===== config.mk =====
export PLATFORM = asap7
export DESIGN_NAME = mem_arbiter_flat
export DESIGN_NICKNAME = d
export VERILOG_FILES = /design/src/rtl/mem_arb_pkg.sv /design/src/rtl/mem_arb_if.sv /design/src/rtl/mem_arb_timer.sv /design/src/rtl/mem_arbiter.sv /design/src/flat_wrapper.sv
export SDC_FILE = /design/constraint.sdc
export NUM_CORES = 1
export LEC_CHECK = 0
export ABC_AREA = 1
export CAP_MARGIN = 30
export CORE_MARGIN = 1.5
export CORE_UTILIZATION = 61
export CORNER = BC
export DETAILED_ROUTE_END_ITERATION = 7
export DONT_BUFFER_PORTS = 1
export HOLD_SLACK_MARGIN = 5.0
export PLACE_DENSITY = 0.82
export SLEW_MARGIN = 20
export SYNTH_ARGS = -nofsm -noshare
export SYNTH_HDL_FRONTEND = slang
export SYNTH_SLANG_ARGS = --single-unit

===== constraint.sdc =====
# times in ps, capacitances in fF
create_clock -name clk -period 260 [get_ports clk]
set_input_delay 52 -clock clk [delete_from_list [all_inputs] [get_ports clk]]
set_output_delay 52 -clock clk [all_outputs]
set_load 1 [all_outputs]

===== src/rtl/mem_arb_pkg.sv =====
// Shared types and constants for the instruction/data memory arbiter.
package mem_arb_pkg;

  typedef enum logic [1:0] {
    IDLE,
    I_WAIT,
    D_WAIT
  } state_e;

  typedef enum logic {
    OWN_I,
    OWN_D
  } owner_e;

  localparam logic [1:0] MWE_READ = 2'b00;

endpackage


===== src/rtl/mem_arb_if.sv =====
// Bundle of requester and memory-side signals around the arbiter.
interface mem_arb_if #(
  parameter int N = 64
);

  logic          ireq;
  logic [31:0]   iadr;
  logic          ival;
  logic [31:0]   irdata;
  logic          iabort;

  logic          dreq;
  logic [1:0]    dwe;
  logic [N-1:0]  dadr;
  logic [N-1:0]  dwdata;
  logic          dval;
  logic          dabort;
  logic [N-1:0]  drdata;

  logic          mreq;
  logic [1:0]    mwe;
  logic [N-1:0]  madr;
  logic [N-1:0]  mwdata;
  logic          mval;
  logic [N-1:0]  mrdata;

  // Arbiter side: masters the memory, serves both requesters.
  modport master (
    input  ireq, iadr, dreq, dwe, dadr, dwdata, mval, mrdata,
    output ival, irdata, iabort, dval, dabort, drdata,
    output mreq, mwe, madr, mwdata
  );

  // Environment side: requesters plus memory.
  modport slave (
    output ireq, iadr, dreq, dwe, dadr, dwdata, mval, mrdata,
    input  ival, irdata, iabort, dval, dabort, drdata,
    input  mreq, mwe, madr, mwdata
  );

endinterface


===== src/rtl/mem_arb_timer.sv =====
// Wait-cycle counter; expired is high once TIMEOUT idle wait cycles have elapsed.
module mem_arb_timer #(
  parameter int TIMEOUT = 255
) (
  input  logic clk,
  input  logic reset,
  input  logic clear,
  input  logic enable,
  output logic expired
);

  localparam int W = (TIMEOUT < 1) ? 1 : $clog2(TIMEOUT + 1);

  logic [W-1:0] cnt_q, cnt_d;

  assign expired = (cnt_q == W'(TIMEOUT));

  // NOTE: defaulting cnt_d first keeps every path assigned, so no latch is inferred.
  always_comb begin
    cnt_d = cnt_q;
    if (clear)                  cnt_d = '0;
    else if (enable && !expired) cnt_d = cnt_q + 1'b1;
  end

  // NOTE: state flops use non-blocking assignment so all flops update from pre-edge values.
  always_ff @(posedge clk) begin
    if (!reset) cnt_q <= '0;
    else        cnt_q <= cnt_d;
  end

endmodule


===== src/rtl/mem_arbiter.sv =====
// Two-requester memory arbiter: data side preferred, instruction side protected
// from starvation; one outstanding memory transaction with timeout abort.
module mem_arbiter
  import mem_arb_pkg::*;
#(
  parameter int N       = 64,
  parameter int TIMEOUT = 255,
  parameter int STARVE  = 4
) (
  input  logic      clk,
  input  logic      reset,
  mem_arb_if.master bus
);

  localparam int SW = (STARVE < 1) ? 1 : $clog2(STARVE + 1);

  state_e        state_q, state_d;
  logic [SW-1:0] starve_q, starve_d;
  logic          mreq_q, mreq_d;
  logic [1:0]    mwe_q, mwe_d;
  logic [N-1:0]  madr_q, madr_d;
  logic [N-1:0]  mwdata_q, mwdata_d;
  logic          ival_q, ival_d, iabort_q, iabort_d;
  logic          dval_q, dval_d, dabort_q, dabort_d;
  logic [31:0]   irdata_q, irdata_d;
  logic [N-1:0]  drdata_q, drdata_d;
  logic          grant, expired, waiting;
  owner_e        owner;

  assign waiting = (state_q != IDLE);
  assign owner   = (state_q == D_WAIT) ? OWN_D : OWN_I;

  mem_arb_timer #(.TIMEOUT(TIMEOUT)) u_timer (
    .clk     (clk),
    .reset   (reset),
    .clear   (grant),
    .enable  (waiting && !bus.mval),
    .expired (expired)
  );

  always_comb begin
    state_d  = state_q;
    starve_d = starve_q;
    mreq_d   = mreq_q;
    mwe_d    = mwe_q;
    madr_d   = madr_q;
    mwdata_d = mwdata_q;
    irdata_d = irdata_q;
    drdata_d = drdata_q;
    ival_d   = 1'b0;
    iabort_d = 1'b0;
    dval_d   = 1'b0;
    dabort_d = 1'b0;
    grant    = 1'b0;
    unique case (state_q)
      IDLE: begin
        // Data wins unless the instruction side has already been passed over STARVE times.
        if (bus.dreq && (!bus.ireq || starve_q < SW'(STARVE))) begin
          state_d  = D_WAIT;
          grant    = 1'b1;
          mreq_d   = 1'b1;
          mwe_d    = bus.dwe;
          madr_d   = bus.dadr;
          mwdata_d = bus.dwdata;
          starve_d = bus.ireq ? starve_q + 1'b1 : '0;
        end else if (bus.ireq) begin
          state_d  = I_WAIT;
          grant    = 1'b1;
          mreq_d   = 1'b1;
          mwe_d    = MWE_READ;
          madr_d   = N'(bus.iadr);
          mwdata_d = '0;
          starve_d = '0;
        end
      end
      I_WAIT, D_WAIT: begin
        // A response in the timeout cycle still completes normally.
        if (bus.mval) begin
          state_d = IDLE;
          mreq_d  = 1'b0;
          if (owner == OWN_I) begin
            ival_d   = 1'b1;
            irdata_d = bus.mrdata[31:0];
          end else begin
            dval_d   = 1'b1;
            drdata_d = bus.mrdata;
          end
        end else if (expired) begin
          state_d  = IDLE;
          mreq_d   = 1'b0;
          iabort_d = (owner == OWN_I);
          dabort_d = (owner == OWN_D);
        end
      end
      default: state_d = IDLE;
    endcase
  end

  always_ff @(posedge clk) begin
    if (!reset) begin
      state_q  <= IDLE;
      starve_q <= '0;
      mreq_q   <= 1'b0;
      mwe_q    <= MWE_READ;
      madr_q   <= '0;
      mwdata_q <= '0;
      ival_q   <= 1'b0;
      iabort_q <= 1'b0;
      dval_q   <= 1'b0;
      dabort_q <= 1'b0;
      irdata_q <= '0;
      drdata_q <= '0;
    end else begin
      state_q  <= state_d;
      starve_q <= starve_d;
      mreq_q   <= mreq_d;
      mwe_q    <= mwe_d;
      madr_q   <= madr_d;
      mwdata_q <= mwdata_d;
      ival_q   <= ival_d;
      iabort_q <= iabort_d;
      dval_q   <= dval_d;
      dabort_q <= dabort_d;
      irdata_q <= irdata_d;
      drdata_q <= drdata_d;
    end
  end

  assign bus.mreq   = mreq_q;
  assign bus.mwe    = mwe_q;
  assign bus.madr   = madr_q;
  assign bus.mwdata = mwdata_q;
  assign bus.ival   = ival_q;
  assign bus.iabort = iabort_q;
  assign bus.irdata = irdata_q;
  assign bus.dval   = dval_q;
  assign bus.dabort = dabort_q;
  assign bus.drdata = drdata_q;

endmodule


===== src/flat_wrapper.sv =====
// flat-port wrapper written by rule: the top's interface ports become plain ports
module mem_arbiter_flat import mem_arb_pkg::*;
#(
  parameter int N       = 64,
  parameter int TIMEOUT = 255,
  parameter int STARVE  = 4
)
  (clk, reset, bus_ireq, bus_iadr, bus_dreq, bus_dwe, bus_dadr, bus_dwdata, bus_mval, bus_mrdata, bus_ival, bus_irdata, bus_iabort, bus_dval, bus_dabort, bus_drdata, bus_mreq, bus_mwe, bus_madr, bus_mwdata);
  mem_arb_if #(.N(N)) bus_i ();
  input  logic clk;
  input  logic reset;
  input wire logic [$bits(bus_i.ireq)-1:0] bus_ireq;
  input wire logic [$bits(bus_i.iadr)-1:0] bus_iadr;
  input wire logic [$bits(bus_i.dreq)-1:0] bus_dreq;
  input wire logic [$bits(bus_i.dwe)-1:0] bus_dwe;
  input wire logic [$bits(bus_i.dadr)-1:0] bus_dadr;
  input wire logic [$bits(bus_i.dwdata)-1:0] bus_dwdata;
  input wire logic [$bits(bus_i.mval)-1:0] bus_mval;
  input wire logic [$bits(bus_i.mrdata)-1:0] bus_mrdata;
  output wire logic [$bits(bus_i.ival)-1:0] bus_ival;
  output wire logic [$bits(bus_i.irdata)-1:0] bus_irdata;
  output wire logic [$bits(bus_i.iabort)-1:0] bus_iabort;
  output wire logic [$bits(bus_i.dval)-1:0] bus_dval;
  output wire logic [$bits(bus_i.dabort)-1:0] bus_dabort;
  output wire logic [$bits(bus_i.drdata)-1:0] bus_drdata;
  output wire logic [$bits(bus_i.mreq)-1:0] bus_mreq;
  output wire logic [$bits(bus_i.mwe)-1:0] bus_mwe;
  output wire logic [$bits(bus_i.madr)-1:0] bus_madr;
  output wire logic [$bits(bus_i.mwdata)-1:0] bus_mwdata;
  assign bus_i.ireq = bus_ireq;
  assign bus_i.iadr = bus_iadr;
  assign bus_i.dreq = bus_dreq;
  assign bus_i.dwe = bus_dwe;
  assign bus_i.dadr = bus_dadr;
  assign bus_i.dwdata = bus_dwdata;
  assign bus_i.mval = bus_mval;
  assign bus_i.mrdata = bus_mrdata;
  assign bus_ival = bus_i.ival;
  assign bus_irdata = bus_i.irdata;
  assign bus_iabort = bus_i.iabort;
  assign bus_dval = bus_i.dval;
  assign bus_dabort = bus_i.dabort;
  assign bus_drdata = bus_i.drdata;
  assign bus_mreq = bus_i.mreq;
  assign bus_mwe = bus_i.mwe;
  assign bus_madr = bus_i.madr;
  assign bus_mwdata = bus_i.mwdata;
  mem_arbiter #(.N(N), .TIMEOUT(TIMEOUT), .STARVE(STARVE)) u_core (.clk(clk), .reset(reset), .bus(bus_i));
endmodule

===== asap7_excerpts/config.mk =====
# Some lines of asap7/config.mk
# A value set with ?= is a default, which the design's own settings replace.
export DONT_USE_CELLS          = *x1p*_ASAP7* *xp*_ASAP7*
export DONT_USE_CELLS          += SDF* ICG*
export IO_PLACER_H             ?= M4
export IO_PLACER_V             ?= M5
export MIN_ROUTING_LAYER       ?= M2
export MIN_CLK_ROUTING_LAYER   ?= M4
export MAX_ROUTING_LAYER       ?= M7

===== asap7_excerpts/tech.lef =====
# Some lines of asap7/lef/asap7_tech_1x_201209.lef
LAYER M1
  TYPE ROUTING ;
  DIRECTION VERTICAL ;
  PITCH 0.036 ;
  WIDTH 0.018 ;
END M1
LAYER M2
  TYPE ROUTING ;
  DIRECTION HORIZONTAL ;
  WIDTH 0.018 ;
  PITCH 0.045 0.036 ;
END M2
LAYER M3
  TYPE ROUTING ;
  DIRECTION VERTICAL ;
  PITCH 0.036 ;
  WIDTH 0.018 ;
END M3
LAYER M4
  TYPE ROUTING ;
  DIRECTION HORIZONTAL ;
  PITCH 0.048 ;
  WIDTH 0.024 ;
END M4
LAYER M5
  TYPE ROUTING ;
  DIRECTION VERTICAL ;
  PITCH 0.048 ;
  WIDTH 0.024 ;
END M5
LAYER M6
  TYPE ROUTING ;
  DIRECTION HORIZONTAL ;
  PITCH 0.064 ;
  WIDTH 0.032 ;
END M6
LAYER M7
  TYPE ROUTING ;
  DIRECTION VERTICAL ;
  PITCH 0.064 ;
  WIDTH 0.032 ;
  TYPE ROUTING ;
  DIRECTION VERTICAL ;
END M7
# Some lines of asap7/lef/asap7sc7p5t_28_R_1x_220121a.lef
SITE asap7sc7p5t
  CLASS CORE ;
  SIZE 0.054 BY 0.270 ;
END asap7sc7p5t

===== asap7_excerpts/setRC.tcl =====
# Some lines of asap7/setRC.tcl
# Resistance in kohm and capacitance in fF, per um of wire. Final timing uses extracted values instead.
set_layer_rc -layer M2 -resistance 4.62311E-02 -capacitance 1.84542E-01
set_layer_rc -layer M3 -resistance 3.63251E-02 -capacitance 1.53955E-01
set_layer_rc -layer M4 -resistance 2.03083E-02 -capacitance 1.89434E-01
set_layer_rc -layer M5 -resistance 1.93005E-02 -capacitance 1.71593E-01
set_layer_rc -layer M6 -resistance 1.18619E-02 -capacitance 1.76146E-01
set_layer_rc -layer M7 -resistance 1.25311E-02 -capacitance 1.47030E-01
set_wire_rc -signal -resistance 3.23151E-02 -capacitance 1.73323E-01
set_wire_rc -clock -resistance 5.13971E-02 -capacitance 1.44549E-01

===== asap7_excerpts/cells.lib =====
/* Parts of the Liberty data used for synthesis and timing (excerpt, values as in the source).
   Cells: for some kinds of gate, the type with the most total area after synthesis of run 1. It
   also covers part of the worst setup path after layout of run 1. Delay tables are given for some
   arcs of that path. Where several tables fit an arc's edges, the slowest sets its delay; tables
   that set no delay on this path are left out. Further tables are examples, with their first few
   index points only. All files have the units and conditions of the first. Other cells, attributes
   and tables are omitted. */
/* asap7/lib/NLDM/asap7sc7p5t_AO_RVT_FF_nldm_211120.lib.gz */
library (asap7sc7p5t_AO_RVT_FF_nldm_211120) {
  delay_model : table_lookup;
  capacitive_load_unit (1,ff);
  leakage_power_unit : "1pW";
  time_unit : "1ps";
  voltage_unit : "1V";
  input_threshold_pct_fall : 50;
  input_threshold_pct_rise : 50;
  nom_temperature : 0;
  nom_voltage : 0.77;
  output_threshold_pct_fall : 50;
  output_threshold_pct_rise : 50;
  slew_lower_threshold_pct_fall : 10;
  slew_lower_threshold_pct_rise : 10;
  slew_upper_threshold_pct_fall : 90;
  slew_upper_threshold_pct_rise : 90;
  operating_conditions (PVT_0P77V_0C) {
    process : 1;
    temperature : 0;
    voltage : 0.77;
  }
  lu_table_template (delay_template_7x7_x1) {
    variable_1 : input_net_transition;
    variable_2 : total_output_net_capacitance;
  }
  cell (AO21x2_ASAP7_75t_R) {
    area : 0.10206;
    pin (Y) {
      direction : output;
      function : "(A1 * A2) + (B)";
      max_capacitance : 92.16;
      timing () {
        related_pin : "B";
        timing_sense : positive_unate;
        timing_type : combinational;
        when : "(!A1 * A2)";
        cell_fall (delay_template_7x7_x1) {
          index_1 ("5, 10, 20, 40, 80, 160, 320");
          index_2 ("1.44, 2.88, 5.76, 11.52, 23.04, 46.08, 92.16");
          values ( \
            "18.1785, 20.662, 24.7912, 32.0245, 45.6313, 72.3767, 125.708", \
            "19.3055, 21.7976, 25.9234, 33.1678, 46.769, 73.5159, 126.852", \
            "21.5549, 24.0298, 28.1465, 35.3374, 48.9402, 75.6825, 129.015", \
            "25.3365, 27.9075, 32.0717, 39.3803, 53.0092, 79.7705, 133.095", \
            "30.9682, 33.6506, 37.9979, 45.4387, 59.1884, 86.004, 139.345", \
            "39.6962, 42.5885, 47.068, 54.7201, 68.611, 95.5175, 148.943", \
            "52.7352, 55.9266, 61.0743, 69.0658, 83.0827, 109.917, 163.409" \
          );
        }
      }
    }
    pin (A1) {
      direction : input;
      capacitance : 0.619635;
    }
    pin (A2) {
      direction : input;
      capacitance : 0.635558;
    }
    pin (B) {
      direction : input;
      capacitance : 0.635811;
    }
  }
  cell (AO32x1_ASAP7_75t_R) {
    area : 0.11664;
    leakage_power () {
      value : 81.0493;
    }
    pin (Y) {
      direction : output;
      function : "(A1 * A2 * A3) + (B1 * B2)";
      max_capacitance : 46.08;
    }
    pin (A1) {
      direction : input;
      capacitance : 0.555933;
    }
    pin (A2) {
      direction : input;
      capacitance : 0.469737;
    }
    pin (A3) {
      direction : input;
      capacitance : 0.517448;
    }
    pin (B1) {
      direction : input;
      capacitance : 0.485909;
    }
    pin (B2) {
      direction : input;
      capacitance : 0.443089;
    }
  }
}
/* asap7/lib/NLDM/asap7sc7p5t_INVBUF_RVT_FF_nldm_220122.lib.gz */
library (asap7sc7p5t_INVBUF_RVT_FF_nldm_211120) {
  cell (INVx1_ASAP7_75t_R) {
    area : 0.04374;
    leakage_power () {
      value : 32.6162;
    }
    pin (Y) {
      direction : output;
      function : "!A";
      max_capacitance : 46.08;
    }
    pin (A) {
      direction : input;
      capacitance : 0.683716;
    }
  }
}
/* asap7/lib/NLDM/asap7sc7p5t_OA_RVT_FF_nldm_211120.lib.gz */
library (asap7sc7p5t_OA_RVT_FF_nldm_211120) {
  cell (OA211x2_ASAP7_75t_R) {
    area : 0.11664;
    leakage_power () {
      value : 109.87;
    }
    pin (Y) {
      direction : output;
      function : "(A1 * B * C) + (A2 * B * C)";
      max_capacitance : 92.16;
    }
    pin (A1) {
      direction : input;
      capacitance : 0.541166;
    }
    pin (A2) {
      direction : input;
      capacitance : 0.570419;
    }
    pin (B) {
      direction : input;
      capacitance : 0.437017;
    }
    pin (C) {
      direction : input;
      capacitance : 0.447261;
    }
  }
}
/* asap7/lib/NLDM/asap7sc7p5t_SIMPLE_RVT_FF_nldm_211120.lib.gz */
library (asap7sc7p5t_SIMPLE_RVT_FF_nldm_250407) {
  power_lut_template (power_template_7x7) {
    variable_1 : input_transition_time;
    variable_2 : total_output_net_capacitance;
  }
  cell (NAND2x1_ASAP7_75t_R) {
    area : 0.08748;
    cell_leakage_power : 73.0228;
    leakage_power () {
      value : 73.0228;
    }
    pin (Y) {
      direction : output;
      function : "(!A) + (!B)";
      max_capacitance : 46.08;
      internal_power () {
        related_pin : "B";
        rise_power (power_template_7x7) {
          index_1 ("5, 10");
          index_2 ("0.72, 1.44");
          values ( \
            "0.258992, 0.283162", \
            "0.236216, 0.257186" \
          );
        }
      }
    }
    pin (A) {
      direction : input;
      capacitance : 1.07898;
    }
    pin (B) {
      direction : input;
      capacitance : 1.08055;
    }
  }
}
/* asap7/lib/NLDM/asap7sc7p5t_SEQ_RVT_FF_nldm_220123.lib */
library (asap7sc7p5t_SEQ_RVT_FF_nldm_220123) {
  lu_table_template (delay_template_7x7) {
    variable_1 : input_net_transition;
    variable_2 : total_output_net_capacitance;
  }
  power_lut_template (passive_power_template_7x1) {
    variable_1 : input_transition_time;
  }
  cell (DFFHQNx1_ASAP7_75t_R) {
    area : 0.2916;
    leakage_power () {
      value : 150.698;
    }
    pin (QN) {
      direction : output;
      function : "IQN";
      max_capacitance : 46.08;
      timing () {
        related_pin : "CLK";
        timing_sense : non_unate;
        timing_type : rising_edge;
        cell_rise (delay_template_7x7) {
          index_1 ("5, 10, 20, 40, 80, 160, 320");
          index_2 ("0.72, 1.44, 2.88, 5.76, 11.52, 23.04, 46.08");
          values ( \
            "33.7549, 37.0862, 42.5329, 51.6495, 67.6078, 98.0141, 158.312", \
            "35.3278, 38.6193, 44.0722, 53.2093, 69.1807, 99.5755, 159.863", \
            "37.8917, 41.225, 46.6707, 55.7888, 71.7458, 102.15, 162.447", \
            "41.5975, 44.9369, 50.3807, 59.4977, 75.4545, 105.863, 166.15", \
            "46.4214, 49.7606, 55.2055, 64.3239, 80.2705, 110.691, 170.977", \
            "52.6827, 56.0193, 61.4665, 70.5944, 86.5556, 116.977, 177.287", \
            "60.1412, 63.481, 68.9239, 78.0464, 94.0076, 124.42, 184.711" \
          );
        }
      }
    }
    pin (CLK) {
      direction : input;
      capacitance : 0.52201;
      internal_power () {
        when : "(!D * !QN)";
        fall_power (passive_power_template_7x1) {
          index_1 ("5, 10");
          values ( \
            "0.729938, 0.724046" \
          );
        }
      }
    }
    pin (D) {
      direction : input;
      capacitance : 0.62135;
    }
    ff (IQN,IQNN) {
      clocked_on : "CLK";
      next_state : "!D";
    }
  }
}

# == Word level (Yosys, flattened, before mapping) ==
# Index checks and enable logic that the tools add are counted.
# totals
reg_bits,244
input_bits,231
output_inout_bits,231
# classes
addsub,2
n_lt_le_gt_ge,1
eq_ne,5
n_mux,25
bitwise,4
reduce_logical,20
# ops
op,count
64-bit two-way mux,4
2-bit two-way mux,6
3-bit AND reduction,4
1-bit two-way mux,10
3-bit two-way mux,3
"8-bit by 1-bit adder with 8-bit output, second input constant",1
"8-bit equality test, second input constant",1
2-bit nonzero test,3
1-bit inverter,4
2-bit one-hot mux with 2 select lines,1
2-bit AND reduction,2
2-bit OR reduction,2
4-bit OR reduction,1
"3-bit by 1-bit adder with 3-bit output, second input constant",1
1-bit logical AND,3
1-bit zero test,3
"3-bit < comparator, second input constant",1
"3-bit by 2-bit inequality test with 1-bit output, second input constant",1
"3-bit inequality test, second input constant",1
"2-bit by 1-bit equality test with 1-bit output, second input constant",1
"2-bit equality test, second input constant",1
2-bit zero test,1
1-bit one-hot mux with 2 select lines,1
1-bit logical OR,1

# == Depth between registers and ports, before layout ==
# Gate-level depths: netlist of run 1.
# depth
depth_word,6
depth_mapped,8
depth_no_buf,7

# == By module ==
# From an unflattened synthesis of run 1, not the netlist that was laid out.
# hier_totals
cells_unflattened,1269
hier_area_um2,162.188
# modules_own_cells
mod,instances,cells_per_inst,area_per_inst_um2,seq_area_each_um2
mem_arbiter,1,1213,155.029,68.818
mem_arb_timer,1,56,7.159,2.333

# == Least setup slack after synthesis of run 1 ==
# Ideal clock, no wire load.
# synth_path
path_type,input -> register
from,in bus_ireq
to,reg u_core.mwdata_q[50] (netlist: u_core.bus.mwdata[50])
setup_ps,9.2
arrival_time_ps,168.2
setup_slack_ps,82.6
path_stages,6
n_path_buf,2
cell_sequence,INVx2 OAI21x1 NOR2x2 BUFx3 BUFx3 AO32x1
# synth_between
elab_chain_len,5
word_cells_on_any_way,6
# synth_lines
item,line,rtl
from (decl),flat_wrapper.sv:12,input wire logic [$bits(bus_i.ireq)-1:0] bus_ireq;
1-bit zero test,mem_arbiter.sv:58,if (bus.dreq && (!bus.ireq || starve_q < SW'(STARVE))) begin
1-bit logical OR,mem_arbiter.sv:58,
1-bit logical AND,mem_arbiter.sv:58,
2-bit nonzero test (no line),n/a,
2-bit AND reduction (no line),n/a,
to (signal assigned),mem_arbiter.sv:119,mwdata_q <= mwdata_d;
to (decl),mem_arbiter.sv:22,"logic [N-1:0] mwdata_q, mwdata_d;"
# Several ways; a longest one is shown, not always the timed one.
# A chain may end at the register's enable or synchronous reset.

# == Final worst setup path of run 1 ==
# layout_path
from,reg u_core.state_q[0]
to,reg u_core.madr_q[6] (netlist: u_core.bus.madr[6])
# layout_between
elab_chain_len,2
# layout_lines
item,line,rtl
from (decl),mem_arbiter.sv:17,"state_e state_q, state_d;"
from (signal assigned),mem_arbiter.sv:114,state_q <= state_d;
2-bit zero test,mem_arbiter.sv:55,unique case (state_q)
2-bit AND reduction (no line),n/a,
to (signal assigned),mem_arbiter.sv:118,madr_q <= madr_d;
to (decl),mem_arbiter.sv:21,"logic [N-1:0] madr_q, madr_d;"
# No other way between the ends.

# == Use of the excerpt's cells after synthesis of run 1 ==
# synth_cells_by_type
cell,count,total_area_um2
DFFHQNx1,244,71.150
NAND2x1,209,18.283
AO32x1,98,11.431
OA211x2,96,11.197
INVx1,244,10.673
types not in the excerpt (20),316,28.650
total,1207,151.384

# == Cell delays on the worst setup path of the routed design of run 1 ==
# With extracted wires. A load is pins plus wire; the timer also models wire resistance, so a delay can differ from the table's value at that load.
# layout_path_start
path_type,register -> register
launch_clk_at_ps,72.0
# layout_path_arcs
cell,arc,edges,wire_delay_in_ps,in_slew_ps,load_fF,cell_delay_ps
DFFHQNx1,CLK->QN,rise->rise,0.0,12.7,7.67,58.8
NAND2x2,B->Y,rise->fall,0.8,54.6,4.59,16.5
AO21x2,B->Y,fall->fall,0.4,24.0,12.92,36.1
BUFx6f,A->Y,fall->fall,4.2,40.6,43.73,28.0
AO21x1,B->Y,fall->fall,27.8,93.8,0.93,28.2
BUFx2,A->Y,fall->fall,0.1,9.8,1.45,14.9
AOI21x1,A2->Y,fall->rise,0.2,7.1,0.84,8.4
BUFx2,A->Y,rise->rise,0.1,20.2,0.88,16.2
# layout_capture
arrival_time_ps,312.9
t_required_ps,322.9
setup_slack_ps,10.0

==> flow_summary.yaml, run 1 <==
place:
  port_buffers: 0
  place_congestion: 0.599
  placed_area_um2: 150
  dpl.hpwl_um: 2640
sta:
  fin_setup_tns_ps: 0
  worst_pin_slew_ps: 263
  timing_hold_violations_final: 0
  fin_crit_sh: 0.961
  rsz0062_at_grt: "false"
  max_freq_mhz: 4000
  fin_crit_ps: 250
  setup_viol: 0
  drv_slew: 0
  relSlewSlack: 0.178
  clock_skew_ps: 4.66
synthesis:
  synth-xor-area-share: 0.00212
  synth_comb_area_leader: "compound AO/OA/AOI/OAI gates"
  syn-cell-area_um2: 151
  postSynthCellCount: 1207
  yosysWarnings: 1
  synthTopCellsByArea: "DFFHQNx1 (47%), NAND2x1 (12%), AO32x1 (7.6%)"
  synth-seq-cells: 244
  yosysTopAreaCellShare: 0.470
  synth.avg_cell_area_um2: 0.125
  synth_compound_area_frac: 0.211
  yosysUniqueCellTypes: 25
  yosys.area_share.simple: 0.195
  syn-num-nets: 1438
  yosys.area_share.adder: 0
  yosysSeqAreaShare: 0.470
  synth_largest_area_cell: "DFFHQNx1"
pwr:
  fin_total_pwr_uw: 3420
  power.density_nw_per_um2: 18000
  leakage_uw: 0.118
  ir_drop_uv: 9960
floorplan:
  dieArea_um2: 352
  start_util: 0.626
  rows: 57
  coreArea_um2: 242
  ioPinCount: 462
  die_h_um: 18.8
  die_x_um: 18.8
clock_tree:
  postCtsSetupBuffers: 0
  path_clk_slew_ps: 13
  insertion_delay_ps: 72
  cts_root_buf: "BUFx4"
  cts_tree: "done"
  cts.sinks: 244
  cts_buffers: 27
  cts_max_level: 1
  cts_buffer_depth: 3
global_routing:
  overflow: 0
  grt_pass1_vias: 10774
  grt.total_usage: 0.128
  grt_max_degree: 296
  grt_pass1_wl_um: 5760
layout:
  fin_area_um2: 190
  final_net_count: 1859
  n_antenna_cell: 0
  syn_to_final_growth_pct: 25.6
  drive_above_1_share: 0.452
  fin_util: 0.786
outcome:
  outcome: "finished, final reports clean"
route:
  routed_wl_um: 4580
  avgRoutedWirePerCell_um: 2.61
  drc_errors: 0
  first_pass_iters: 4
  drtIter0Drc: 524
  drtAntennaViolNets: 0
  post_drt_via_cell_ratio: 7.31
  vias: 12842
setup_path:
  critical_path_peak_fanout: 61
  critPathLaunchType: "flop"
  critPathArrivalTime_ps: 313
  path_class: "flop to flop"
  end_kind: "flop"
  crit_required_ps: 323
job:
  cap_violations: 0
hold_path:
  hold_class: "input pin to flop"
-- logic make-up (layout without fill, tap and decap cells) --
group	count (synthesis)	in the layout
AOI/OAI and AO/OA	283	283
xor gates and xnor gates	2	2
buffers and inverters	342	778
DFF	244	244
and+or+nand+nor	336	336
-- through the flow --
| stage | instances | setup slack [ps] | hold WS (ps) |
|---|---|---|---|
| 6_report | 1757 | 10.0 | 7.98 |
| 5_1_grt | 1757 | 15.3 | 4.83 |
| 4_1_cts | 1547 | 42.2 | -8.94 |
| 3_5_place_dp | 1244 | 53.0 | 34.9 |
| 3_3_place_gp | 1244 | 56.6 | 34.8 |
| 2_1_floorplan | 1207 | 82.6 | 34.0 |
-- state kept, by name, indices dropped and copies added (netlist names), 2 cells and up --
name and count:
u_core.bus.madr 64, u_core.u_timer.cnt_q 8, u_core.bus.drdata 64, u_core.state_q 2
u_core.bus.irdata 32, u_core.starve_q 3, u_core.bus.mwdata 64, u_core.bus.mwe 2
-- metal layers --
metal / up-vias / global-route usage / wire [um]
M7: - / 0 / 0
M6: 0 / 0 / 2
M5: 2 / 0.0662 / 404
M4: 363 / 0.0714 / 744
M3: 1344 / 0.249 / 2200
M2: 6417 / 0.244 / 1230
M1: 4716 / - / -
-- worst max-delay path, cell delays in order (launching register included) --
cell and delay, ps:
DFFHQNx1 59, NAND2x2 17, AO21x2 36, BUFx6f 28, AO21x1 28, BUFx2 15
AOI21x1 8, BUFx2 16
-- where the power goes --
group	leakage (uW)	internal, uW	total, uW	switching, uW
Combinational	0.0737	353	740	387
Clock	0.00475	540	1030	492
Sequential	0.0399	1590	1650	59.2
Total	0.118	2480	3420	938
-- cell type report --
type,count,area (um^2)
clock buffer,44,5.88
sequential,244,71.2
multi-input combinational,621,61.9
tap,114,3.32
inverter,248,10.9
fill,782,51.8
timing repair buffer,486,36.9
-- Yosys cell counts --
cell	number
DFFHQNx1	244
INVx1	244
NAND2x1	209
AND2x2	99
AO32x1	98
OA211x2	96
BUFx2	72
AOI21x1	41
AO21x1	38
NOR2x1	20
BUFx3	14
BUFx6f	6
OAI21x1	6
INVx2	4
OA21x2	3
AND3x1	2
BUFx4f	2
OR2x2	2
AND4x1	1
NAND2x2	1
NOR2x2	1
OAI22x1	1
OR4x1	1
XNOR2x2	1
XOR2x2	1
-- layout by cell type (no fill, tap or decap), types with 3 or more instances in the layout --
cell and instances:
AND2x2 99, AO21x1 37, AO32x1 98, AOI21x1 41, BUFx2 481, BUFx3 9, BUFx4 3, BUFx4f 3
BUFx6f 7, BUFx8 24, DFFHQNx1 244, INVx1 243, INVx2 5, NAND2x1 207, NAND2x2 3, NOR2x1 20
OA211x2 96, OA21x2 3, OAI21x1 6
-- what timing repair did --
action	in CTS	in global routing
hold endpoints to repair	230	91
hold buffers	259	208
gates resized for setup	0	0
-- final timing paths --
check                                  start                               end  slack [ps]  cells past startpoint
max           u_core.state_q[0]$_SDFFE_PN0P_   u_core.bus.madr[6]$_SDFFE_PN0P_          10                      7
min                             bus_dadr[48]  u_core.bus.madr[48]$_SDFFE_PN0P_           8                      3
min reg2reg  u_core.starve_q[1]$_SDFFE_PN0P_   u_core.starve_q[1]$_SDFFE_PN0P_          35                      1
max reg2reg   u_core.state_q[0]$_SDFFE_PN0P_   u_core.bus.madr[6]$_SDFFE_PN0P_          10                      7
No activity file was read; power rests on OpenSTA's default activity.
==> inputs of run 2 (changes only) <==
--- a/config.mk
+++ b/config.mk
@@ -7,6 +7,7 @@
 export LEC_CHECK = 0
 export ABC_AREA = 1
 export CAP_MARGIN = 30
+export CORE_ASPECT_RATIO = 0.9
 export CORE_MARGIN = 1.5
 export CORE_UTILIZATION = 61
 export CORNER = BC
==> flow_summary.yaml, run 2 (same netlist as run 1, synthesis figures left out) <==
outcome:
  outcome: "complete, but fails checks"
  violations: "max-slew violations, negative setup slack"
clock_tree:
  postCtsSetupBuffers: 0
  cts_buffers: 27
  path_clk_slew_ps: 13
  cts_tree: "done"
  cts_buffer_depth: 3
  insertion_delay_ps: 73
  cts_root_buf: "BUFx4"
  cts.sinks: 244
  cts_max_level: 1
floorplan:
  dieArea_um2: 352
  die_x_um: 19.6
  coreArea_um2: 242
  die_h_um: 17.9
  ioPinCount: 462
  start_util: 0.626
  rows: 54
route:
  vias: 13280
  drtAntennaViolNets: 0
  routed_wl_um: 4680
  post_drt_via_cell_ratio: 7.33
  avgRoutedWirePerCell_um: 2.58
  dr_wl_m4_um: 731
  drtIter0Drc: 441
  drc_errors: 0
  route.m3.wl_um: 2240
  drt-m2-wl_um: 1300
  first_pass_iters: 6
sta:
  rsz0062_at_grt: "false"
  max_freq_mhz: 3260
  relSlewSlack: -0.0577
  worst_pin_slew_ps: 338
  fin_crit_ps: 307
  clock_skew_ps: 5.40
  holdWs_ps: 8.94
  fin_setup_tns_ps: -1025
  setup_viol: 42
  setup_ws_ps: -46.5
  drv_slew: 27
  fin_crit_sh: 1.18
  timing_hold_violations_final: 0
setup_path:
  critical_path_buf_inv_count: 1
  critPathLaunchType: "input pin"
  critPathArrivalTime_ps: 372
  crit_family: "simple AND/OR/NAND/NOR gates"
  path_class: "input pin to flop"
  cp_cell_sequence: "BUFx16f, NAND2x1, NOR2x1, AND2x2"
  critPathMaxStageDelay_ps: 108
  critical_path_peak_fanout: 161
  crit_required_ps: 325
  slowest_stage: "NAND2x1"
  end_kind: "flop"
pwr:
  fin_total_pwr_uw: 3540
  ir_drop_uv: 11300
  power.density_nw_per_um2: 18200
  leakage_uw: 0.122
hold_path:
  hold_class: "input pin to flop"
layout:
  final_net_count: 1916
  nFillCells: 806
  n_antenna_cell: 0
  instances_no_fill: 1812
  final_cell_mix: "BUFx2 (540), INVx1 (244), DFFHQNx1 (244)"
  drive_above_1_share: 0.471
  fin_util: 0.806
  syn_to_final_growth_pct: 28.7
  layout_commonest_cell: "BUFx2"
global_routing:
  grt.total_usage: 0.128
  grt_pass1_wl_um: 5850
  overflow: 0
  grt_max_degree: 296
  grt_pass1_vias: 10687
place:
  dpl.hpwl_um: 2550
  place_inst: 1236
  port_buffers: 0
  place_congestion: 0.564
job:
  cap_violations: 0
==> run 2: cell type report <==
type                    instances  area, um^2  area share
clock buffers                  46        6.59      0.0338
clock inverters                 2       0.146    0.000748
inverters                     248        10.9      0.0560
multi-input cells             621        61.9       0.318
flip-flops and latches        244        71.2       0.365
well taps                     108        3.15      0.0162
repair buffers                543        41.0       0.211
==> run 2: tightest hold or removal path, delay by kind of cell <==
family,cells,cell delay [ps]
AOI/OAI and AO/OA,1,15
and+or+nand+nor,3,26
==> run 2: final timing paths <==
check,startpoint,depth (start not counted),slack (ps),endpoint
hold / removal,bus_dreq,4,9,u_core.starve_q[0]$_SDFFE_PN0P_
setup / recovery,reset,4,-47,u_core.u_timer.cnt_q[5]$_SDFFE_PP0P_
setup reg to reg,u_core.starve_q[2]$_SDFFE_PN0P_,9,6,u_core.bus.madr[6]$_SDFFE_PN0P_
hold reg to reg,u_core.starve_q[1]$_SDFFE_PN0P_,1,37,u_core.starve_q[1]$_SDFFE_PN0P_
==> run 2: power by group <==
part | internal, uW | leakage [uW] | switching [uW]
registers | 1590 | 0.0399 | 59.4
logic | 371 | 0.0770 | 386
clock network | 626 | 0.00558 | 507
==> run 2: per-stage QoR <==
step / setup slack (ps) / cell area, um^2
after floorplan: 82.6 / 151
after global placement: 40.7 / 149
after detailed placement: 37.5 / 149
after CTS: 40.2 / 175
after global routing: 3.77 / 195
final: -46.5 / 195
==> run 2: what timing repair did <==
item                      CTS  global route
hold endpoints to repair  230            94
resized for setup           0             0
hold buffers              258           269
==> run 2: per-layer routing <==
metal,track usage,up-vias,part of all wire
M1,-,4834,-
M2,0.240,6627,0.28
M3,0.249,1450,0.48
M4,0.0787,369,0.16
M5,0.0659,0,0.089
M6,0,0,0
M7,0,-,0
==> inputs of run 3 (changes only) <==
--- a/config.mk
+++ b/config.mk
@@ -7,14 +7,16 @@
 export LEC_CHECK = 0
 export ABC_AREA = 1
 export CAP_MARGIN = 30
-export CORE_ASPECT_RATIO = 0.9
+export CELL_PAD_IN_SITES_DETAIL_PLACEMENT = 1
+export CELL_PAD_IN_SITES_GLOBAL_PLACEMENT = 2
 export CORE_MARGIN = 1.5
-export CORE_UTILIZATION = 61
+export CORE_UTILIZATION = 41
 export CORNER = BC
 export DETAILED_ROUTE_END_ITERATION = 7
 export DONT_BUFFER_PORTS = 1
 export HOLD_SLACK_MARGIN = 5.0
-export PLACE_DENSITY = 0.82
+export PLACE_DENSITY = 0.9
+export RECOVER_POWER = 100
 export SLEW_MARGIN = 20
 export SYNTH_ARGS = -nofsm -noshare
 export SYNTH_HDL_FRONTEND = slang
==> flow_summary.yaml, run 3 (same netlist as run 1, synthesis figures left out) <==
outcome:
  outcome: "complete, but fails checks"
  violations: "max-slew violations"
setup_path:
  critical_path_peak_fanout: 168
  crit_required_ps: 328
  critPathMaxStageDelay_ps: 99
  rrSetupSlack_ps: 17
  cp_cell_sequence: "BUFx5, OA211x2, BUFx2"
  slowest_stage: "OA211x2"
  ff2ff_path_depth: 7
  critPathArrivalTime_ps: 324
  critPathLaunchType: "input pin"
  path_class: "input pin to flop"
  critical_path_buf_inv_count: 2
  r2r_start: "u_core.state_q[0]$_SDFFE_PN0P_"
  end_kind: "flop"
  timing.rr.end: "u_core.bus.madr[19]$_SDFFE_PN0P_"
  crit_family: "compound AO/OA/AOI/OAI gates"
pwr:
  fin_total_pwr_uw: 3560
  netSwitchingPower_uw: 980
  seqPwrFrac: 0.463
  switching_share: 0.275
  power.density_nw_per_um2: 18100
  combPwrFrac: 0.215
  power.share.clock: 0.321
  leakage_uw: 0.122
  internal_power_uw: 2580
  ir_drop_uv: 5250
route:
  post_drt_via_cell_ratio: 7.13
  routed_wl_um: 5450
  drtIter0Drc: 391
  drtAntennaViolNets: 0
  drc_errors: 0
  first_pass_iters: 4
  avgRoutedWirePerCell_um: 2.91
  vias: 13355
sta:
  setup_viol: 0
  clock_skew_ps: 7.43
  fin_crit_ps: 256
  worst_pin_slew_ps: 367
  rsz0062_at_grt: "false"
  fin_setup_tns_ps: 0
  fin_crit_sh: 0.985
  drv_slew: 63
  max_freq_mhz: 3910
  relSlewSlack: -0.148
  timing_hold_violations_final: 0
layout:
  syn_to_final_growth_pct: 29.9
  nFillCells: 2658
  final_net_count: 1944
  register_area_um2: 71.2
  multi_input_area_um2: 61.8
  drive_above_1_share: 0.479
  final_cell_mix: "BUFx2 (572), INVx1 (245), DFFHQNx1 (244)"
  layout_commonest_cell: "BUFx2"
  n_antenna_cell: 0
global_routing:
  grt_pass1_wl_um: 6440
  grt_use_m2: 0.184
  grt.total_usage: 0.103
  overflow: 0
  grtUsagem4: 0.0844
  grt_pass1_vias: 11309
  grtUsagem3: 0.199
  grt_max_degree: 296
  busiest_layer: "M3"
clock_tree:
  cts_max_level: 1
  postCtsSetupBuffers: 0
  cts_buffer_depth: 3
  cts_tree: "done"
  insertion_delay_ps: 76
  hold_buffers: 265
  cts_root_buf: "BUFx4"
  cts.sinks: 244
  cts_resized: 0
  path_clk_slew_ps: 12
  cts_buffers: 28
floorplan:
  dieArea_um2: 494
  start_util: 0.418
  die_x_um: 22.2
  coreArea_um2: 362
  ioPinCount: 462
  rows: 70
  die_h_um: 22.2
place:
  dpl.hpwl_um: 2920
  port_buffers: 0
  place_congestion: 0.573
hold_path:
  hold_depth: 3
  min_from: "bus_mrdata[41]"
  hold_class: "input pin to flop"
  worstHoldEndpoint: "u_core.bus.drdata[41]$_SDFFE_PN0P_"
job:
  cap_violations: 0
==> run 3: changes by cell type in the layout (fill, tap and decap cells not counted), sizes merged <==
cell	previous run	this run
BUF	589	621
INV	250	248
==> run 3: how the worst max path moves through the flow <==
| stage | start | to | slack [ps] | cells past startpoint |
|---|---|---|---|---|
| 2_1_floorplan | bus_ireq | u_core.bus.mwdata[50]$_SDFFE_PN0P_ | 83 | 6 |
| 3_3_place_gp | bus_ireq | u_core.bus.mwdata[25]$_SDFFE_PN0P_ | 61 | 5 |
| 3_5_place_dp | u_core.state_q[1]$_SDFFE_PN0P_ | u_core.u_timer.cnt_q[4]$_SDFFE_PP0P_ | 58 | 6 |
| 4_1_cts | u_core.state_q[0]$_SDFFE_PN0P_ | u_core.bus.drdata[18]$_SDFFE_PN0P_ | 41 | 7 |
| 5_1_grt | u_core.state_q[0]$_SDFFE_PN0P_ | u_core.bus.madr[19]$_SDFFE_PN0P_ | 9 | 7 |
| 6_report | reset | u_core.bus.drdata[35]$_SDFFE_PN0P_ | 4 | 3 |
==> run 3: stage by stage <==
step | util | instances | setup slack, ps | hold WS (ps) | cell area [um^2]
6_report | 0.543 | 1874 | 3.97 | 11.1 | 197
3_5_place_dp | 0.414 | 1272 | 58.1 | 35.7 | 150
5_1_grt | 0.543 | 1874 | 9.43 | 5.51 | 197
2_1_floorplan | - | 1207 | 82.6 | 34.0 | 151
3_3_place_gp | 0.414 | 1272 | 60.9 | 34.8 | 150
4_1_cts | 0.486 | 1588 | 40.9 | -14.2 | 176
==> run 3: layout make-up <==
type	count	area share
clock buffer	51	0.0348
inverter	248	0.0554
multi-input combinational	621	0.314
sequential	244	0.362
tap	140	0.0208
timing repair buffer	570	0.213
==> run 3: power groups by stage <==
stage | registers (uW) | logic, uW | clock network, uW
after global placement | 1690 | 495 | 0
after detailed placement | 1690 | 501 | 0
after global routing | 1650 | 796 | 1190
final | 1650 | 767 | 1140
after floorplan | 1680 | 489 | 0
after CTS | 1640 | 604 | 1140
==> run 3: tightest hold or removal path: cells and delay by family <==
family | cells | cell delay [ps]
buf+inv | 2 | 24
compound gates | 1 | 21
==> run 3: layer usage <==
| layer | routed length, um | vias to the layer above |
|---|---|---|
| M4 | 844 | 307 |
| M7 | 0 | - |
| M6 | 3 | 0 |
| M3 | 2610 | 1167 |
| M1 | - | 4892 |
| M5 | 362 | 4 |
| M2 | 1630 | 6985 |
